### src/rtl/muldiv_seq.sv
// muldiv_seq: iterative RV32M multiply/divide sequencer.
// A radix-2 shift-add multiplier and a restoring divider work on operand
// magnitudes for XLEN cycles. The sign fix-up and output select are applied in FIN.
// Divide-by-zero and signed overflow skip the iteration loop entirely.
//
// Handshake: start is sampled only while IDLE, together with op/a/b. busy is
// high from the edge that accepts start until the edge that raises valid.
// valid is a one-cycle strobe, and result holds until the next valid. flush
// returns to IDLE on the next edge without a valid, and flush wins over start.
module muldiv_seq #(
    parameter int XLEN = 32
) (
    input  logic            clk,
    input  logic            rst_n,
    input  logic            start,
    input  logic [2:0]      op,
    input  logic [XLEN-1:0] a,
    input  logic [XLEN-1:0] b,
    input  logic            flush,
    output logic            busy,
    output logic            valid,
    output logic [XLEN-1:0] result,
    output logic [1:0]      dbg_state
);

    localparam int CW = $clog2(XLEN);
    localparam logic [1:0] S_IDLE = 2'd0;
    localparam logic [1:0] S_CALC = 2'd1;
    localparam logic [1:0] S_FIN  = 2'd2;
    localparam logic [CW-1:0] CNT_LAST = CW'(XLEN - 1);
    localparam logic [XLEN-1:0] MIN_NEG = {1'b1, {(XLEN-1){1'b0}}};

    localparam logic [2:0] OP_MUL    = 3'b000;
    localparam logic [2:0] OP_MULH   = 3'b001;
    localparam logic [2:0] OP_MULHSU = 3'b010;
    localparam logic [2:0] OP_DIV    = 3'b100;
    localparam logic [2:0] OP_REM    = 3'b110;

    logic [1:0]        state_q, state_d;
    logic [CW-1:0]     cnt_q, cnt_d;
    logic [2:0]        op_q, op_d;
    logic              neg_a_q, neg_a_d;
    logic              neg_b_q, neg_b_d;
    logic              special_q, special_d;
    logic [XLEN-1:0]   opnd_q, opnd_d;
    logic [2*XLEN-1:0] acc_q, acc_d;
    logic              valid_q, valid_d;
    logic [XLEN-1:0]   result_q, result_d;

    // Start-time decode: signedness, magnitudes and special-case detection.
    logic            sgn_a_in, sgn_b_in, div_zero, div_ovf;
    logic [XLEN-1:0] abs_a, abs_b;
    always_comb begin
        sgn_a_in = (op == OP_MULH || op == OP_MULHSU || op == OP_DIV || op == OP_REM) && a[XLEN-1];
        sgn_b_in = (op == OP_MULH || op == OP_DIV || op == OP_REM) && b[XLEN-1];
        abs_a    = sgn_a_in ? -a : a;
        abs_b    = sgn_b_in ? -b : b;
        div_zero = op[2] && (b == '0);
        div_ovf  = (op == OP_DIV || op == OP_REM) && (a == MIN_NEG) && (b == '1);
    end

    // One iteration step: shift-add for multiply, shift-subtract for divide.
    // The accumulator holds {high partial, remaining multiplier bits} or {remainder, dividend/quotient bits}.
    logic [XLEN:0]     mul_sum;
    logic [2*XLEN-1:0] mul_next;
    logic [2*XLEN:0]   div_sh;
    logic [XLEN:0]     div_try;
    logic [2*XLEN-1:0] div_next;
    always_comb begin
        mul_sum  = {1'b0, acc_q[2*XLEN-1:XLEN]} + {1'b0, opnd_q};
        mul_next = acc_q[0] ? {mul_sum, acc_q[XLEN-1:1]}
                            : {1'b0, acc_q[2*XLEN-1:XLEN], acc_q[XLEN-1:1]};
        div_sh   = {acc_q, 1'b0};
        div_try  = div_sh[2*XLEN:XLEN] - {1'b0, opnd_q};
        div_next = div_try[XLEN] ? div_sh[2*XLEN-1:0]
                                 : {div_try[XLEN-1:0], div_sh[XLEN-1:1], 1'b1};
    end

    // Sign fix-up and output select applied in FIN.
    logic [2*XLEN-1:0] prod_fix;
    logic [XLEN-1:0]   quo_fix, rem_fix, fin_result;
    always_comb begin
        prod_fix = (neg_a_q ^ neg_b_q) ? -acc_q : acc_q;
        quo_fix  = (neg_a_q ^ neg_b_q) ? -acc_q[XLEN-1:0] : acc_q[XLEN-1:0];
        rem_fix  = neg_a_q ? -acc_q[2*XLEN-1:XLEN] : acc_q[2*XLEN-1:XLEN];
        if (special_q) begin
            fin_result = acc_q[XLEN-1:0];
        end else if (op_q == OP_MUL) begin
            fin_result = prod_fix[XLEN-1:0];
        end else if (!op_q[2]) begin
            fin_result = prod_fix[2*XLEN-1:XLEN];
        end else if (!op_q[1]) begin
            fin_result = quo_fix;
        end else begin
            fin_result = rem_fix;
        end
    end

    // Next-state logic for the IDLE/CALC/FIN sequencer.
    always_comb begin
        state_d   = state_q;
        cnt_d     = cnt_q;
        op_d      = op_q;
        neg_a_d   = neg_a_q;
        neg_b_d   = neg_b_q;
        special_d = special_q;
        opnd_d    = opnd_q;
        acc_d     = acc_q;
        valid_d   = 1'b0;
        result_d  = result_q;
        if (flush) begin
            state_d = S_IDLE;
        end else begin
            case (state_q)
                S_IDLE: begin
                    if (start) begin
                        op_d      = op;
                        neg_a_d   = sgn_a_in;
                        neg_b_d   = sgn_b_in;
                        cnt_d     = '0;
                        special_d = div_zero || div_ovf;
                        opnd_d    = op[2] ? abs_b : abs_a;
                        if (div_zero) begin
                            acc_d   = {{XLEN{1'b0}}, (op[1] ? a : {XLEN{1'b1}})};
                            state_d = S_FIN;
                        end else if (div_ovf) begin
                            acc_d   = {{XLEN{1'b0}}, (op[1] ? {XLEN{1'b0}} : MIN_NEG)};
                            state_d = S_FIN;
                        end else begin
                            acc_d   = {{XLEN{1'b0}}, (op[2] ? abs_a : abs_b)};
                            state_d = S_CALC;
                        end
                    end
                end
                S_CALC: begin
                    acc_d = op_q[2] ? div_next : mul_next;
                    if (cnt_q == CNT_LAST) begin
                        state_d = S_FIN;
                    end else begin
                        cnt_d = cnt_q + 1'b1;
                    end
                end
                S_FIN: begin
                    valid_d  = 1'b1;
                    result_d = fin_result;
                    state_d  = S_IDLE;
                end
                default: state_d = S_IDLE;
            endcase
        end
    end

    // State and datapath registers; asynchronous reset aborts any operation.
    always_ff @(posedge clk or negedge rst_n) begin
        if (!rst_n) begin
            state_q   <= S_IDLE;
            cnt_q     <= '0;
            op_q      <= '0;
            neg_a_q   <= 1'b0;
            neg_b_q   <= 1'b0;
            special_q <= 1'b0;
            opnd_q    <= '0;
            acc_q     <= '0;
            valid_q   <= 1'b0;
            result_q  <= '0;
        end else begin
            state_q   <= state_d;
            cnt_q     <= cnt_d;
            op_q      <= op_d;
            neg_a_q   <= neg_a_d;
            neg_b_q   <= neg_b_d;
            special_q <= special_d;
            opnd_q    <= opnd_d;
            acc_q     <= acc_d;
            valid_q   <= valid_d;
            result_q  <= result_d;
        end
    end

    assign busy      = (state_q != S_IDLE);
    assign valid     = valid_q;
    assign result    = result_q;
    assign dbg_state = state_q;

endmodule

### config.mk
export PLATFORM = asap7
export DESIGN_NAME = muldiv_seq
export DESIGN_NICKNAME = d
export VERILOG_FILES = /design/src/rtl/muldiv_seq.sv
export SDC_FILE = /design/constraint.sdc
export NUM_CORES = 1
export LEC_CHECK = 0
export ABC_AREA = 1
export BUFFER_PORTS_ARGS = -buffer_cell BUFx4_ASAP7_75t_R
export CAP_MARGIN = 20
export CORE_MARGIN = 1.5
export CORE_UTILIZATION = 58
export CORNER = BC
export DETAILED_ROUTE_END_ITERATION = 6
export PLACE_DENSITY_LB_ADDON = 0.1
export SYNTH_ARGS = -nofsm -noshare
export SYNTH_HDL_FRONTEND = slang
export SYNTH_SLANG_ARGS = --single-unit
### constraint.sdc
# times in ps, capacitances in fF
create_clock -name clk -period 280 [get_ports clk]
set_input_delay 42 -clock clk [delete_from_list [all_inputs] [get_ports clk]]
set_output_delay 42 -clock clk [all_outputs]
set_load 0.5 [all_outputs]
### asap7_excerpts/config.mk
# Some lines of asap7/config.mk
# A value set with ?= is a default, which the design's own settings replace.
export DONT_USE_CELLS          = *x1p*_ASAP7* *xp*_ASAP7*
export DONT_USE_CELLS          += SDF* ICG*
export MIN_ROUTING_LAYER       ?= M2
export MIN_CLK_ROUTING_LAYER   ?= M4
export MAX_ROUTING_LAYER       ?= M7
### asap7_excerpts/tech.lef
# Some lines of asap7/lef/asap7_tech_1x_201209.lef
LAYER M2
  TYPE ROUTING ;
  DIRECTION HORIZONTAL ;
  WIDTH 0.018 ;
  PITCH 0.045 0.036 ;
END M2
LAYER M3
  TYPE ROUTING ;
  DIRECTION VERTICAL ;
  PITCH 0.036 ;
  WIDTH 0.018 ;
END M3
LAYER M4
  TYPE ROUTING ;
  DIRECTION HORIZONTAL ;
  PITCH 0.048 ;
  WIDTH 0.024 ;
END M4
LAYER M5
  TYPE ROUTING ;
  DIRECTION VERTICAL ;
  PITCH 0.048 ;
  WIDTH 0.024 ;
END M5
LAYER M6
  TYPE ROUTING ;
  DIRECTION HORIZONTAL ;
  PITCH 0.064 ;
  WIDTH 0.032 ;
END M6
LAYER M7
  TYPE ROUTING ;
  DIRECTION VERTICAL ;
  PITCH 0.064 ;
  WIDTH 0.032 ;
  TYPE ROUTING ;
  DIRECTION VERTICAL ;
END M7
# Some lines of asap7/lef/asap7sc7p5t_28_R_1x_220121a.lef
SITE asap7sc7p5t
  CLASS CORE ;
  SIZE 0.054 BY 0.270 ;
END asap7sc7p5t
### asap7_excerpts/setRC.tcl
# Some lines of asap7/setRC.tcl
# Resistance in kohm and capacitance in fF, per um of wire. Final timing uses extracted values instead.
set_layer_rc -layer M2 -resistance 4.62311E-02 -capacitance 1.84542E-01
set_layer_rc -layer M3 -resistance 3.63251E-02 -capacitance 1.53955E-01
set_layer_rc -layer M4 -resistance 2.03083E-02 -capacitance 1.89434E-01
set_layer_rc -layer M5 -resistance 1.93005E-02 -capacitance 1.71593E-01
set_layer_rc -layer M6 -resistance 1.18619E-02 -capacitance 1.76146E-01
set_layer_rc -layer M7 -resistance 1.25311E-02 -capacitance 1.47030E-01
set_wire_rc -signal -resistance 3.23151E-02 -capacitance 1.73323E-01
set_wire_rc -clock -resistance 5.13971E-02 -capacitance 1.44549E-01
### asap7_excerpts/cells.lib
/* An excerpt, not the whole library; the values are those that the flow read. Cells: for some kinds
   of gate, the type with the most total area after synthesis (run 1). Some cells of the worst setup
   path after layout (run 1) are included. Delay tables are given for some arcs of that path.
   Further tables are examples, with their first few index points only. Units and nominal
   conditions, the same in each file, are given once. Everything else is left out. */
/* asap7/lib/NLDM/asap7sc7p5t_AO_RVT_FF_nldm_211120.lib.gz */
library (asap7sc7p5t_AO_RVT_FF_nldm_211120) {
  delay_model : table_lookup;
  capacitive_load_unit (1,ff);
  leakage_power_unit : "1pW";
  time_unit : "1ps";
  voltage_unit : "1V";
  input_threshold_pct_fall : 50;
  input_threshold_pct_rise : 50;
  nom_temperature : 0;
  nom_voltage : 0.77;
  output_threshold_pct_fall : 50;
  output_threshold_pct_rise : 50;
  slew_lower_threshold_pct_fall : 10;
  slew_lower_threshold_pct_rise : 10;
  slew_upper_threshold_pct_fall : 90;
  slew_upper_threshold_pct_rise : 90;
  operating_conditions (PVT_0P77V_0C) {
    process : 1;
    temperature : 0;
    voltage : 0.77;
  }
  lu_table_template (delay_template_7x7_x1) {
    variable_1 : input_net_transition;
    variable_2 : total_output_net_capacitance;
  }
  power_lut_template (power_template_7x7_x1) {
    variable_1 : input_transition_time;
    variable_2 : total_output_net_capacitance;
  }
  cell (AOI21x1_ASAP7_75t_R) {
    area : 0.11664;
    leakage_power () {
      value : 80.7926;
    }
    pin (Y) {
      direction : output;
      function : "(!A1 * !B) + (!A2 * !B)";
      timing () {
        related_pin : "A2";
        timing_sense : negative_unate;
        timing_type : combinational;
        cell_fall (delay_template_7x7_x1) {
          index_1 ("5, 10, 20, 40, 80, 160, 320");
          index_2 ("0.36, 0.72, 1.44, 2.88, 5.76, 11.52, 23.04");
          values ( \
            "5.28739, 6.04325, 7.53782, 10.4532, 16.2292, 27.7124, 50.6482", \
            "6.09042, 6.92913, 8.51255, 11.4528, 17.2284, 28.7081, 51.6415", \
            "7.27869, 8.257, 10.0469, 13.3079, 19.2672, 30.7599, 53.7138", \
            "8.80713, 10.0276, 12.2812, 16.0728, 22.8223, 34.6304, 57.8211", \
            "10.6259, 12.1806, 15.0858, 19.9442, 28.0086, 41.7777, 65.9898", \
            "12.4408, 14.5163, 18.3379, 24.6605, 35.0639, 52.0002, 79.5006", \
            "13.6855, 16.3585, 21.3921, 29.8121, 43.5337, 65.3478, 99.3846" \
          );
        }
      }
      internal_power () {
        related_pin : "B";
        when : "(!A1 * !A2)";
        rise_power (power_template_7x7_x1) {
          index_1 ("5, 10, 20");
          index_2 ("0.36, 0.72");
          values ( \
            "0.3248, 0.329582", \
            "0.319334, 0.321987", \
            "0.323579, 0.324528" \
          );
        }
      }
    }
    pin (A1) {
      direction : input;
      capacitance : 1.23979;
      rise_capacitance : 1.22328;
      fall_capacitance : 1.23979;
    }
    pin (A2) {
      direction : input;
      capacitance : 1.08977;
      rise_capacitance : 1.08884;
      fall_capacitance : 1.08977;
    }
    pin (B) {
      direction : input;
      capacitance : 1.24162;
      rise_capacitance : 1.24162;
      fall_capacitance : 1.23913;
    }
  }
}
/* asap7/lib/NLDM/asap7sc7p5t_OA_RVT_FF_nldm_211120.lib.gz */
library (asap7sc7p5t_OA_RVT_FF_nldm_211120) {
  lu_table_template (delay_template_7x7_x1) {
    variable_1 : input_net_transition;
    variable_2 : total_output_net_capacitance;
  }
  cell (OAI21x1_ASAP7_75t_R) {
    area : 0.11664;
    leakage_power () {
      value : 91.5746;
    }
    pin (Y) {
      direction : output;
      function : "(!A1 * !A2) + (!B)";
      timing () {
        related_pin : "A1";
        timing_sense : negative_unate;
        timing_type : combinational;
        cell_fall (delay_template_7x7_x1) {
          index_1 ("5, 10, 20, 40, 80, 160, 320");
          index_2 ("0.72, 1.44, 2.88, 5.76, 11.52, 23.04, 46.08");
          values ( \
            "5.76011, 7.29546, 10.2493, 16.0363, 27.5401, 50.4655, 96.3125", \
            "6.50992, 8.20331, 11.2231, 17.0461, 28.5725, 51.5101, 97.3531", \
            "7.56468, 9.48916, 12.9308, 18.9553, 30.5535, 53.5439, 99.3023", \
            "8.97011, 11.4134, 15.4485, 22.4005, 34.5899, 57.5673, 103.347", \
            "10.5055, 13.7112, 18.9404, 27.3377, 41.3182, 65.6091, 111.536", \
            "11.6569, 15.9235, 22.8045, 33.9155, 51.1717, 79.2584, 127.177", \
            "11.543, 17.2271, 26.591, 41.3114, 63.7565, 98.2684, 155.139" \
          );
        }
      }
    }
    pin (A1) {
      direction : input;
      capacitance : 1.23921;
      rise_capacitance : 1.23921;
      fall_capacitance : 1.22492;
    }
    pin (A2) {
      direction : input;
      capacitance : 1.07892;
      rise_capacitance : 1.07761;
      fall_capacitance : 1.07892;
    }
    pin (B) {
      direction : input;
      capacitance : 1.37889;
      rise_capacitance : 1.37827;
      fall_capacitance : 1.37889;
    }
  }
}
/* asap7/lib/NLDM/asap7sc7p5t_SIMPLE_RVT_FF_nldm_211120.lib.gz */
library (asap7sc7p5t_SIMPLE_RVT_FF_nldm_250407) {
  lu_table_template (delay_template_7x7) {
    variable_1 : input_net_transition;
    variable_2 : total_output_net_capacitance;
  }
  cell (NAND2x1_ASAP7_75t_R) {
    area : 0.08748;
    cell_leakage_power : 73.0228;
    leakage_power () {
      value : 73.0228;
    }
    pin (Y) {
      direction : output;
      function : "(!A) + (!B)";
    }
    pin (A) {
      direction : input;
      capacitance : 1.07898;
      rise_capacitance : 1.07898;
      fall_capacitance : 1.04531;
    }
    pin (B) {
      direction : input;
      capacitance : 1.08055;
      rise_capacitance : 1.07894;
      fall_capacitance : 1.08055;
    }
  }
  cell (NAND3x1_ASAP7_75t_R) {
    area : 0.16038;
    pin (Y) {
      direction : output;
      function : "(!A) + (!B) + (!C)";
      timing () {
        related_pin : "C";
        timing_sense : negative_unate;
        timing_type : combinational;
        cell_rise (delay_template_7x7) {
          index_1 ("5, 10, 20, 40, 80, 160, 320");
          index_2 ("0.72, 1.44, 2.88, 5.76, 11.52, 23.04, 46.08");
          values ( \
            "10.8829, 12.9302, 16.903, 24.6576, 39.9629, 70.4308, 131.238", \
            "12.5021, 14.5585, 18.5541, 26.3416, 41.675, 72.1383, 132.94", \
            "15.8824, 17.9823, 21.9882, 29.7872, 45.1398, 75.6338, 136.461", \
            "21.3146, 23.981, 28.7165, 36.8085, 52.1741, 82.6925, 143.536", \
            "29.3303, 32.8168, 38.9206, 49.321, 66.3438, 96.8911, 157.764", \
            "41.6878, 46.1812, 53.8823, 67.5979, 89.7058, 125.17, 186.273", \
            "61.5529, 67.1252, 77.2317, 94.8229, 123.673, 170.141, 242.451" \
          );
        }
      }
    }
    pin (A) {
      direction : input;
      capacitance : 1.42068;
      rise_capacitance : 1.41627;
      fall_capacitance : 1.42068;
    }
    pin (B) {
      direction : input;
      capacitance : 1.38196;
      rise_capacitance : 1.38196;
      fall_capacitance : 1.33708;
    }
    pin (C) {
      direction : input;
      capacitance : 1.33341;
      rise_capacitance : 1.33341;
      fall_capacitance : 1.28371;
    }
  }
  cell (NOR2x1_ASAP7_75t_R) {
    area : 0.08748;
    cell_leakage_power : 45.8729;
    leakage_power () {
      value : 45.8729;
    }
    pin (Y) {
      direction : output;
      function : "(!A * !B)";
    }
    pin (A) {
      direction : input;
      capacitance : 1.08944;
      rise_capacitance : 1.05275;
      fall_capacitance : 1.08944;
    }
    pin (B) {
      direction : input;
      capacitance : 1.10419;
      rise_capacitance : 1.10419;
      fall_capacitance : 1.10223;
    }
  }
}
/* asap7/lib/NLDM/asap7sc7p5t_SEQ_RVT_FF_nldm_220123.lib */
library (asap7sc7p5t_SEQ_RVT_FF_nldm_220123) {
  power_lut_template (passive_power_template_7x1) {
    variable_1 : input_transition_time;
  }
  cell (DFFASRHQNx1_ASAP7_75t_R) {
    area : 0.37908;
    leakage_power () {
      value : 190.671;
    }
    pin (QN) {
      direction : output;
      function : "IQN";
    }
    pin (CLK) {
      direction : input;
      capacitance : 0.503152;
      rise_capacitance : 0.503152;
      fall_capacitance : 0.502958;
      internal_power () {
        when : "(!D * !RESETN * !SETN * !QN)";
        rise_power (passive_power_template_7x1) {
          index_1 ("5, 10, 20");
          values ( \
            "0.3345, 0.32966, 0.324972" \
          );
        }
      }
    }
    pin (D) {
      direction : input;
      capacitance : 0.623429;
      rise_capacitance : 0.623429;
      fall_capacitance : 0.620511;
    }
    pin (RESETN) {
      direction : input;
      capacitance : 0.802909;
      rise_capacitance : 0.802909;
      fall_capacitance : 0.800303;
    }
    pin (SETN) {
      direction : input;
      capacitance : 1.16446;
      rise_capacitance : 1.16211;
      fall_capacitance : 1.16446;
    }
    ff (IQN,IQNN) {
      clear : "!SETN";
      clocked_on : "CLK";
      next_state : "!D";
      preset : "!RESETN";
    }
  }
}
* Word level (Yosys, flattened, before mapping) *
Index checks and enable logic that the tools add are counted.

cells by class
  add/sub/neg operators = 8
  equality and inequality tests = 13
  multiplexer cells = 31
  bitwise gates (word level) = 2
  reductions and logical operators = 22

operators by type and width
  operator                                       number
  2-to-1 mux 32 bit                              14
  2-to-1 mux 64 bit                              5
  negation 32 bit                                4
  case mux 64 bit (2 select lines)               1
  equality test 32 bit (second input constant)   2
  negation 64 bit                                1
  adder 32 x 32 -> 33 bit                        1
  subtractor 33 x 32 -> 33 bit                   1
  logical NOT 32 bit                             1
  2-to-1 mux 2 bit                               5
  2-to-1 mux 5 bit                               2
  case mux 5 bit (2 select lines)                1
  logical OR 1 bit                               7
  equality test 3 bit (second input constant)    2
  inequality test 3 bit (second input constant)  2
  AND reduction 3 bit                            2
  adder 5 x 1 -> 5 bit (second input constant)   1
  equality test 5 bit (second input constant)    1
  logical AND 1 bit                              5
  inequality test 2 bit (second input constant)  2
  case mux 2 bit (2 select lines)                1
  AND reduction 2 bit                            2
  AND reduction 4 bit                            1
  nonzero test 2 bit                             2
  9 further kinds                                10

word-level totals
  flip-flop bits (word level) = 142
  input port bits = 71
  output and inout bits = 36
  word-level logic and storage cells = 86

* Depth between registers and ports, before layout *
Gate-level depths: netlist (run 1).

  depth in word-level cells = 11
  depth in mapped cells = 16
  mapped depth without buffers = 15

* Worst setup path before layout (run 1) *
Ideal clock, no wire load.

  path kind = reg2reg
  from = reg acc_q[31]
  to = reg acc_q[49]
  library setup time = 15.4 ps
  arrival = 275.6 ps
  slack = -11.0 ps
  stages on the path, launching flop included = 16
  clock period less this slack = 291.0 ps
  path through = DFFASRHQNx1 > BUFx2 > NAND2x1 > INVx1 > FAx1 > OAI21x1 > AOI21x1 > NAND2x1 > AOI21x1 > OAI21x1 > NAND3x1 > NAND2x1 > BUFx3 > NAND2x1 > AOI21x1 > OAI21x1

between the ends
  word-level cells in the longest chain between the ends = 4

ends and longest elaborated chain
  element                           RTL line  RTL
  start, declared                   46        logic [2*XLEN-1:0] acc_q, acc_d;
  start signal, assigned            163       acc_q <= '0;
  start signal, assigned            174       acc_q <= acc_d;
  subtractor 33 x 32 -> 33 bit      74        div_try = div_sh[2*XLEN:XLEN] - {1'b0, opnd_q};
  2-to-1 mux 64 bit                 75        div_next = div_try[XLEN] ? div_sh[2*XLEN-1:0]
  2-to-1 mux 64 bit                 136       acc_d = op_q[2] ? div_next : mul_next;
  case mux 64 bit (2 select lines)  114       case (state_q)

Every way passes these cells.
A chain may end at the register's enable or synchronous reset.

* Worst setup path after layout (run 1) *
  from = reg opnd_q[0]
  to = reg acc_q[56]

between the ends
  word-level cells in the longest chain between the ends = 4
  elaborated cells on any way between the ends = 6

ends and longest elaborated chain
  element                                                                  RTL line  RTL
  start, declared                                                          45        logic [XLEN-1:0] opnd_q, opnd_d;
  start signal, assigned                                                   173       opnd_q <= opnd_d;
  subtractor 33 x 32 -> 33 bit or adder 32 x 32 -> 33 bit (tied branches)  74, 70
  2-to-1 mux 64 bit, on equally long branches                              75, 71
  2-to-1 mux 64 bit *                                                      136
  case mux 64 bit (2 select lines) *                                       114

Every way passes the cells marked *; elsewhere a longest branch is shown, timed or not.

* Cells and area after synthesis (run 1), for the excerpt's cell types *
instances and area
  cell type                      number  total area (µm²)
  DFFASRHQNx1                    142     53.829
  AOI21x1                        349     40.707
  NAND2x1                        363     31.755
  OAI21x1                        272     31.726
  NOR2x1                         357     31.230
  NAND3x1                        37      5.934
  types not in the excerpt (41)  1,536   142.826
  total                          3,056   338.008

* Worst setup path after layout (run 1), arc by arc *
Extracted parasitics: loads include the wires, and delays are computed at the effective capacitance, not at the whole load.

launch
  path kind = reg2reg
  clock arrival at the launching flip-flop = 64.9 ps

arcs
  cell type    pins     edge in and out  input wire delay (ps)  input slew (ps)  fanout  load capacitance (fF)  cell delay (ps)  output arrival (ps)
  DFFASRHQNx1  CLK->QN  rise->rise       0.0                    11.0             2       1.51                   42.5             107.4
  INVx1        A->Y     rise->fall       0.1                    18.8             1       1.27                   9.2              116.7
  NAND2x1      A->Y     fall->rise       0.1                    11.1             2       1.71                   12.5             129.3
  INVx1        A->Y     rise->fall       0.2                    16.5             1       2.16                   11.3             140.8
  FAx1         A->CON   fall->rise       0.2                    14.8             2       1.94                   23.0             163.9
  BUFx3        A->Y     rise->rise       0.1                    40.4             2       2.81                   21.0             184.9
  OAI21x1      B->Y     rise->fall       0.5                    10.1             1       1.30                   9.1              194.5
  AOI21x1      A1->Y    fall->rise       0.1                    11.1             2       2.40                   12.7             207.3
  NAND2x1      A->Y     rise->fall       0.3                    24.4             1       1.43                   9.9              217.5
  AOI21x1      A2->Y    fall->rise       0.2                    11.6             1       1.30                   10.6             228.3
  OAI21x1      A1->Y    rise->fall       0.1                    15.9             2       4.04                   14.5             242.9
  NAND3x1      C->Y     fall->rise       0.2                    25.1             1       2.18                   21.6             264.7
  NAND2x2      A->Y     rise->fall       0.2                    28.5             6       11.65                  19.5             284.4
  BUFx6f       A->Y     fall->fall       1.3                    33.7             5       9.15                   21.5             307.2
  AOI21x1      A1->Y    fall->rise       3.0                    16.2             1       2.10                   13.0             323.1
  AOI21x1      A2->Y    rise->fall       0.4                    31.9             1       1.17                   10.6             334.0
  OAI21x1      A2->Y    fall->rise       0.1                    13.2             1       0.87                   9.8              343.9

end of the path
  arrival = 344.0 ps
  data required time = 326.4 ps
  slack = -17.5 ps

==> impl_metrics.toml, run 1 <==
[sta]
slew_headroom_pct = 45.6
timing_hold_violations_final = 1
totalNegativeSetupSlack_ps = -455
finalHoldWorstSlack_ps = -0.948
timing.final.ws_setup_ps = -17.5
final.min_clock_period_ps = 298
finalCritPeriodShare_pct = 106
final-max-slew-violation-count = 0
clock_skew_ps = 11.5
unrepaired_setup_endpoints_after_global_routing = "yes"
finalSetupViolations = 33
worst_pin_slew_ps = 174
maxClockFrequency_mhz = 3360

[drt]
finalWirelength_um = 10300
route.m3.wl_um = 5040
routedWlPerCell_um = 2.81
drt-pass1-iter-count = 4
initialDrtViolationCount = 551
antenna_left = 0
dr_wl_m4_um = 1480
detail_route.wirelength.m2_um = 3400
drt_drc_violations_left = 0
avgViaCountPerCell = 7.92
route.vias.total = 28900

[grt]
use_m2_pct = 36.9
grt_most_used_layer = "M2"
grtUsagem3_pct = 34.1
globalRoutem4Util_pct = 4.86
largest_net_degree_at_the_start_of_global_routing = 56
overflow = 0
via_count_of_the_first_global_routing_pass = 25500
grt_pass1_wl_um = 14900
grt.total_usage_pct = 16.5

[status]
failed_checks = "negative hold slack, negative setup slack"
run_status = "finished, violations left"

[cts]
tritoncts = "done"
cts.sinks = 142
cts-buffers-inserted = 17
cts-root-buf = "BUFx8_ASAP7_75t_R"
max-clock-path-buffers = 2
clock_tree.htree_level_count = 4
cts.reportedPaths.clkPinSlew_ps = 12
worst_skew_pair.late_latency_ps = 69

[worst_setup_path]
crit_required_ps = 326
critical_path.most_common_cell = "AOI21x1_ASAP7_75t_R"
max_stage_delay_ps = 43
critical_path_class = "reg2reg"
critPathBufInv = 4
critical_path.max_fanout = 6
worstPathArrival_ps = 344
timing.critical_path.cells = "INVx1, NAND2x1, INVx1, FAx1, BUFx3, OAI21x1, AOI21x1, NAND2x1, AOI21x1, OAI21x1, NAND3x1, NAND2x2, BUFx6f, AOI21x1, AOI21x1, OAI21x1"
critPathTopFamily = "compound AO/OA/AOI/OAI gates"
worstSetupStartpointType = "flop"
regToRegEndpoint = "acc_q[56]"
cpMaxStageDelayCell = "DFFASRHQNx1_ASAP7_75t_R"
reg2reg_setup_slack_ps = -18
critical_path.reg2reg.startpoint = "opnd_q[0]"
crit_path_end_kind = "flop"
reg2reg_depth = 16

[synthesis]
netlist_top_cells_area = "DFFASRHQNx1_ASAP7_75t_R (16%), AOI21x1_ASAP7_75t_R (12%), NAND2x1_ASAP7_75t_R (9.4%), OAI21x1_ASAP7_75t_R (9.4%), NOR2x1_ASAP7_75t_R (9.2%)"
synthDominantCellAreaShare_pct = 15.9
synthCells = 3056
postSynth.topFlopCell = "DFFASRHQNx1_ASAP7_75t_R"
synthesis.yosys.warnings = 1
ys_seq_elements = 142
syn_area_sq_um = 338
async_flop_share_pct = 100
post_synth_num_cell_types = 47
synth_sequential_area_ratio_pct = 15.9
yosysTopAreaCell = "DFFASRHQNx1_ASAP7_75t_R"
synthesis.area_per_instance_sq_um = 0.111

[cells_and_area]
antenna_diode_count = 0
final_nets = 3538
postLayoutCellArea_sq_um = 386
mostFrequentLayoutCell = "INVx1_ASAP7_75t_R"
area_delta_synth_final_pct = 14.1
commonest_cells_after_routing_fill_and_taps_aside = "INVx1_ASAP7_75t_R (370), NAND2x1_ASAP7_75t_R (355), NOR2x1_ASAP7_75t_R (355)"
final.fill_count = 3194
fin_util_pct = 67.4
finalNonFillerCells = 3654
post_route_cells_drive_above_1_share_pct = 30.5

[floorplanning]
dieArea_sq_um = 737
io_pins = 107
initial_core_util_pct = 59.1
core_area_sq_um = 572
dieWidth_um = 27.1
fp.dieH_um = 27.1
rows = 88

[power]
p_total_mw = 13.9
pwr_density_cell_mw_per_mm2 = 36000
p_leak_nw = 243
vdd_drop_max_mv = 11.8

[min_path]
min-delay-path-class = "in2async"

[place]
dpl_cell_area_sq_um = 370
detailedPlacementHpwl_um = 8610
port-buffer-count = 106
dpl.cell_count = 3565
routabilityCongestion = 0.672

[run]
drv_cap = 0
[repair_timing]
item,4_1_cts,5_1_grt
gates cloned,2,0
gates resized for setup,17,6
hold buffers,6,2
pin swaps,22,27
endpoints found under the hold margin,26,2
setup endpoints to repair,37,49
setup buffers,14,33
[worst max-delay path by stage]
| stage | from | endpoint | slack, ps | depth (start not counted) |
|---|---|---|---|---|
| after floorplan | opnd_q[0] | acc_q[46] | -10 | 15 |
| after global placement | opnd_q[0] | acc_q[35] | -9 | 18 |
| after detailed placement | opnd_q[0] | acc_q[35] | -10 | 18 |
| after CTS | opnd_q[0] | acc_q[32] | -13 | 17 |
| after global routing | opnd_q[0] | acc_q[56] | -23 | 16 |
| final | opnd_q[0] | acc_q[56] | -18 | 16 |
[worst reg2reg max path: stages (launching register included)]
cell	delay, ps
DFFASRHQNx1_ASAP7_75t_R	43
INVx1_ASAP7_75t_R	9
NAND2x1_ASAP7_75t_R	13
INVx1_ASAP7_75t_R	11
FAx1_ASAP7_75t_R	23
BUFx3_ASAP7_75t_R	21
OAI21x1_ASAP7_75t_R	10
AOI21x1_ASAP7_75t_R	13
NAND2x1_ASAP7_75t_R	10
AOI21x1_ASAP7_75t_R	11
OAI21x1_ASAP7_75t_R	15
NAND3x1_ASAP7_75t_R	22
NAND2x2_ASAP7_75t_R	20
BUFx6f_ASAP7_75t_R	23
AOI21x1_ASAP7_75t_R	16
AOI21x1_ASAP7_75t_R	11
OAI21x1_ASAP7_75t_R	10
[state kept, by name, indices dropped and copies added, names as in the netlist]
name / cells
valid: 1
op_q: 3
cnt_q: 5
result: 32
dbg_state: 2
opnd_q: 32
acc_q: 64
neg_b_q: 1
neg_a_q: 1
special_q: 1
[cells by family after synthesis]
family	share of synthesized area (%)
XOR/XNOR	9.67
flip-flops	15.9
adder cells (fa/ha/maj)	0.625
AO/OA/AOI/OAI	32.4
AND/OR/NAND/NOR	31.3
buffers and inverters	10.0
other	0.0129
[metal layers]
layer  share of wire (%)  up-vias
M6                     0        0
M7                     0        -
M4                    14      215
M1                     -    10600
M3                    49     2369
M2                    33    15800
M5                   3.4        2
[cell usage after synthesis, drive strengths merged, types with 28 or more instances]
master,instances
NAND3,38
NOR2,367
OR2,28
AND2,156
OAI21,272
INV,397
OA21,110
AOI21,349
DFFASRHQN,142
AO21,190
BUF,189
AND3,80
XOR2,152
XNOR2,51
NAND2,393
[stage by stage]
| stage | setup slack (ps) | hold WS (ps) |
|---|---|---|
| floorplan | -10.3 | 25.1 |
| global placement | -8.87 | 39.6 |
| detailed placement | -10.1 | 39.5 |
| CTS | -12.7 | 0.711 |
| global route | -23.5 | 0.00540 |
| finish | -17.5 | -0.948 |
[final cells by class]
class	count	area, sq um	area share [%]
clock buffers	17	5.31	1.38
flip-flops and latches	142	53.8	14.0
well taps	176	5.13	1.33
inverters	397	17.9	4.63
tie cells	142	6.21	1.61
clock inverters	15	4.29	1.11
repair buffers	438	42.2	10.9
multi-input cells	2327	251	65.1
[power breakdown]
group          total (mW)  switching, mW  internal [mW]
logic                11.3           6.46           4.84
registers            1.48          0.366           1.11
clock network        1.10          0.488          0.612
No activity file was read; power rests on OpenSTA's default activity.
==> run 2: changes to the inputs <==
--- a/config.mk
+++ b/config.mk
@@ -5,14 +5,14 @@
 export SDC_FILE = /design/constraint.sdc
 export NUM_CORES = 1
 export LEC_CHECK = 0
-export ABC_AREA = 1
 export BUFFER_PORTS_ARGS = -buffer_cell BUFx4_ASAP7_75t_R
 export CAP_MARGIN = 20
 export CORE_MARGIN = 1.5
-export CORE_UTILIZATION = 58
+export CORE_UTILIZATION = 57
 export CORNER = BC
 export DETAILED_ROUTE_END_ITERATION = 6
 export PLACE_DENSITY_LB_ADDON = 0.1
+export SLEW_MARGIN = 20
 export SYNTH_ARGS = -nofsm -noshare
 export SYNTH_HDL_FRONTEND = slang
 export SYNTH_SLANG_ARGS = --single-unit
==> run 2 against run 1 <==
Net effect:
- the flow finishes with violations (negative setup slack)
- final area is 9.8% lower
- register-to-register slack worse by 33 ps
- wire length is 16% lower
- combinational power is 4% higher
- global-route usage is 0.18 points lower
- final cell count is 16% lower
- clock skew is 5.2 ps lower
- area after synthesis is 18% lower
- setup slack worse by 33 ps
- clock power hardly changed
- sequential share of layout area is 1.5 points higher
- first-iteration DRC count is 2.2% lower
- largest cell class unchanged
- largest power group unchanged
==> impl_metrics.toml, run 2 <==
[status]
failed_checks = "negative setup slack"
run_status = "finished, violations left"

[drt]
dr_wl_m4_um = 1420
finalWirelength_um = 8630
drt-pass1-iter-count = 5
avgViaCountPerCell = 8.40
detail_route.wirelength.m2_um = 2800
initialDrtViolationCount = 539
drt_drc_violations_left = 0
route.m3.wl_um = 4210
route.vias.total = 25800
routedWlPerCell_um = 2.81
antenna_left = 0

[run]
drv_cap = 0

[synthesis]
yosys.cell_count.top_type = "XNOR2x2_ASAP7_75t_R"
syn_area_sq_um = 276
async_flop_share_pct = 100
ys_seq_elements = 142
synthCells = 2291
postSynth.topFlopCell = "DFFASRHQNx1_ASAP7_75t_R"
synthDominantCellAreaShare_pct = 19.5
post_synth_most_frequent_cells = "XNOR2x2_ASAP7_75t_R (241), AO21x1_ASAP7_75t_R (234), BUFx2_ASAP7_75t_R (188)"
yosysTopAreaCell = "DFFASRHQNx1_ASAP7_75t_R"
post_synth_num_cell_types = 42
netlist_top_cells_area = "DFFASRHQNx1_ASAP7_75t_R (19%), XNOR2x2_ASAP7_75t_R (14%), AO21x1_ASAP7_75t_R (7.4%), AND2x2_ASAP7_75t_R (5.5%), OA211x2_ASAP7_75t_R (5.2%)"
synthesis.yosys.warnings = 1
synthesis.area_per_instance_sq_um = 0.121
synth_sequential_area_ratio_pct = 19.5

[power]
pwr_density_cell_mw_per_mm2 = 41100
p_total_mw = 14.3
vdd_drop_max_mv = 23.9
p_leak_nw = 246

[cells_and_area]
fin_util_pct = 72.4
final_nets = 2968
area_delta_synth_final_pct = 26.0
final.fill_count = 2538
antenna_diode_count = 0
commonest_cells_after_routing_fill_and_taps_aside = "BUFx3_ASAP7_75t_R (466), XNOR2x2_ASAP7_75t_R (241), AO21x1_ASAP7_75t_R (231)"
largest_register = "acc_q"
finalNonFillerCells = 3070
mostFrequentLayoutCell = "BUFx3_ASAP7_75t_R"
number_of_flip_flops_in_the_largest_register = 64
post_route_cells_drive_above_1_share_pct = 54.1

[worst_setup_path]
critPathBufInv = 2
reg2reg_setup_slack_ps = -51
worst_setup_path_startpoint = "opnd_q[0]"
critical_path.most_common_cell = "AND2x2_ASAP7_75t_R"
cpMaxStageDelayCell = "DFFASRHQNx1_ASAP7_75t_R"
crit_required_ps = 335
critical_path.max_fanout = 7
timing.critical_path.depth = 13
reg2reg_depth = 13
critPathCapture = "acc_q[45]"
critPathTopFamily = "compound AO/OA/AOI/OAI gates"
timing.critical_path.cells = "INVx1, AND2x2, FAx1, MAJx2, OA211x2, OA21x2, AO211x2, AO221x2, NAND3x2, BUFx3, AND2x2, XNOR2x2, AO222x2"
crit_path_end_kind = "flop"
max_stage_delay_ps = 44
worstSetupStartpointType = "flop"
critical_path.reg2reg.startpoint = "opnd_q[0]"
regToRegEndpoint = "acc_q[45]"
worstPathArrival_ps = 386
critical_path_class = "reg2reg"

[cts]
cts.sinks = 142
max-clock-path-buffers = 2
tritoncts = "done"
clock_tree.htree_level_count = 4
cts-buffers-inserted = 17
cts-root-buf = "BUFx8_ASAP7_75t_R"
worst_skew_pair.late_latency_ps = 64
cts.reportedPaths.clkPinSlew_ps = 11

[grt]
overflow = 0
via_count_of_the_first_global_routing_pass = 22400
grt.total_usage_pct = 16.3
largest_net_degree_at_the_start_of_global_routing = 72
grt_pass1_wl_um = 12700

[sta]
finalSetupViolations = 59
unrepaired_setup_endpoints_after_global_routing = "yes"
timing_hold_violations_final = 0
finalCritPeriodShare_pct = 118
final-max-slew-violation-count = 0
clock_skew_ps = 6.27
maxClockFrequency_mhz = 3020
slew_headroom_pct = 47.5
final.min_clock_period_ps = 331
timing.final.ws_setup_ps = -51.0
totalNegativeSetupSlack_ps = -2022
finalHoldWorstSlack_ps = 11.2
worst_pin_slew_ps = 168

[min_path]
min-delay-path-class = "in2async"

[place]
port-buffer-count = 106
dpl.cell_count = 2990
detailedPlacementHpwl_um = 6820
routabilityCongestion = 0.657

[floorplanning]
dieWidth_um = 25.0
rows = 81
initial_core_util_pct = 57.5
fp.dieH_um = 25.0
core_area_sq_um = 481
dieArea_sq_um = 626
io_pins = 107
[run 2: changes by cell type after synthesis, sizes merged, moves of 26 or more]
cell   previous run  this run
AND4             17        61
AO21            190       234
AOI21           349        35
INV             397       169
MAJ              13        39
NAND2           393       127
NAND3            38         9
NOR2            367        56
OA211             3       123
OAI21           272        62
OR3               6       101
XNOR2            51       241
XOR2            152        56
[run 2: worst min-delay path: stages]
cell               delay (ps)
BUFx2_ASAP7_75t_R          10
BUFx2_ASAP7_75t_R          11
BUFx4_ASAP7_75t_R          30
[run 2: layer usage]
| metal | up-vias | global-route usage, % |
|---|---|---|
| M1 | 9185 | - |
| M2 | 14000 | 37.4 |
| M4 | 200 | 5.65 |
| M6 | 0 | 0 |
| M5 | 4 | 2.88 |
| M3 | 2362 | 33.5 |
| M7 | - | 0 |
[run 2: timing repair]
action                                 CTS  global route
setup endpoints to repair               58            60
resized for setup                       47            44
endpoints found under the hold margin   36             0
hold buffers                             3             0
setup buffers                           35            12
gates cloned                             1             2
pin swaps                               83            49
[run 2: where the power goes]
group	switching [mW]	leakage, nW	total (mW)	internal (mW)
registers	0.311	16.3	1.55	1.24
logic	5.09	222	11.7	6.58
clock network	0.465	7.13	1.09	0.623
[run 2: how the worst min path moves through the flow]
stage	start	to	slack (ps)	depth (start not counted)
after floorplan	rst_n	acc_q[0]	25	0
after CTS	rst_n	opnd_q[27]	9	3
after global placement	result[19]	result[19]	38	1
final	rst_n	opnd_q[27]	11	3
after global routing	rst_n	opnd_q[27]	11	3
after detailed placement	result[24]	result[24]	39	1
[run 2: layout make-up]
type | count | area [sq um] | area share (%)
multi-input combinational | 1787 | 205 | 59.0
timing repair buffer | 636 | 60.7 | 17.4
sequential | 142 | 53.8 | 15.5
inverter | 169 | 7.44 | 2.14
tie | 142 | 6.21 | 1.78
clock buffer | 18 | 5.54 | 1.59
tap | 162 | 4.72 | 1.36
clock inverter | 14 | 4.21 | 1.21
[run 2: cells by family (layout without fill, tap and decap cells)]
group                    after synthesis  after routing  synth area share (%)
AO/OA/AOI/OAI                        739            739                  29.9
XOR/XNOR                             297            297                  17.2
adder cells (fa/ha/maj)               41             41                  2.00
buffers and inverters                362            837                  7.84
flip-flops                           142            142                  19.5
other                                  1            142                0.0158
AND/OR/NAND/NOR                      709            710                  23.5
[run 2: metrics by stage]
step           area (sq um)  setup slack (ps)
6_report                348             -51.0
2_1_floorplan           284             -69.3
3_3_place_gp            330             -51.2
4_1_cts                 345             -48.0
3_5_place_dp            330             -56.9
5_1_grt                 348             -56.9
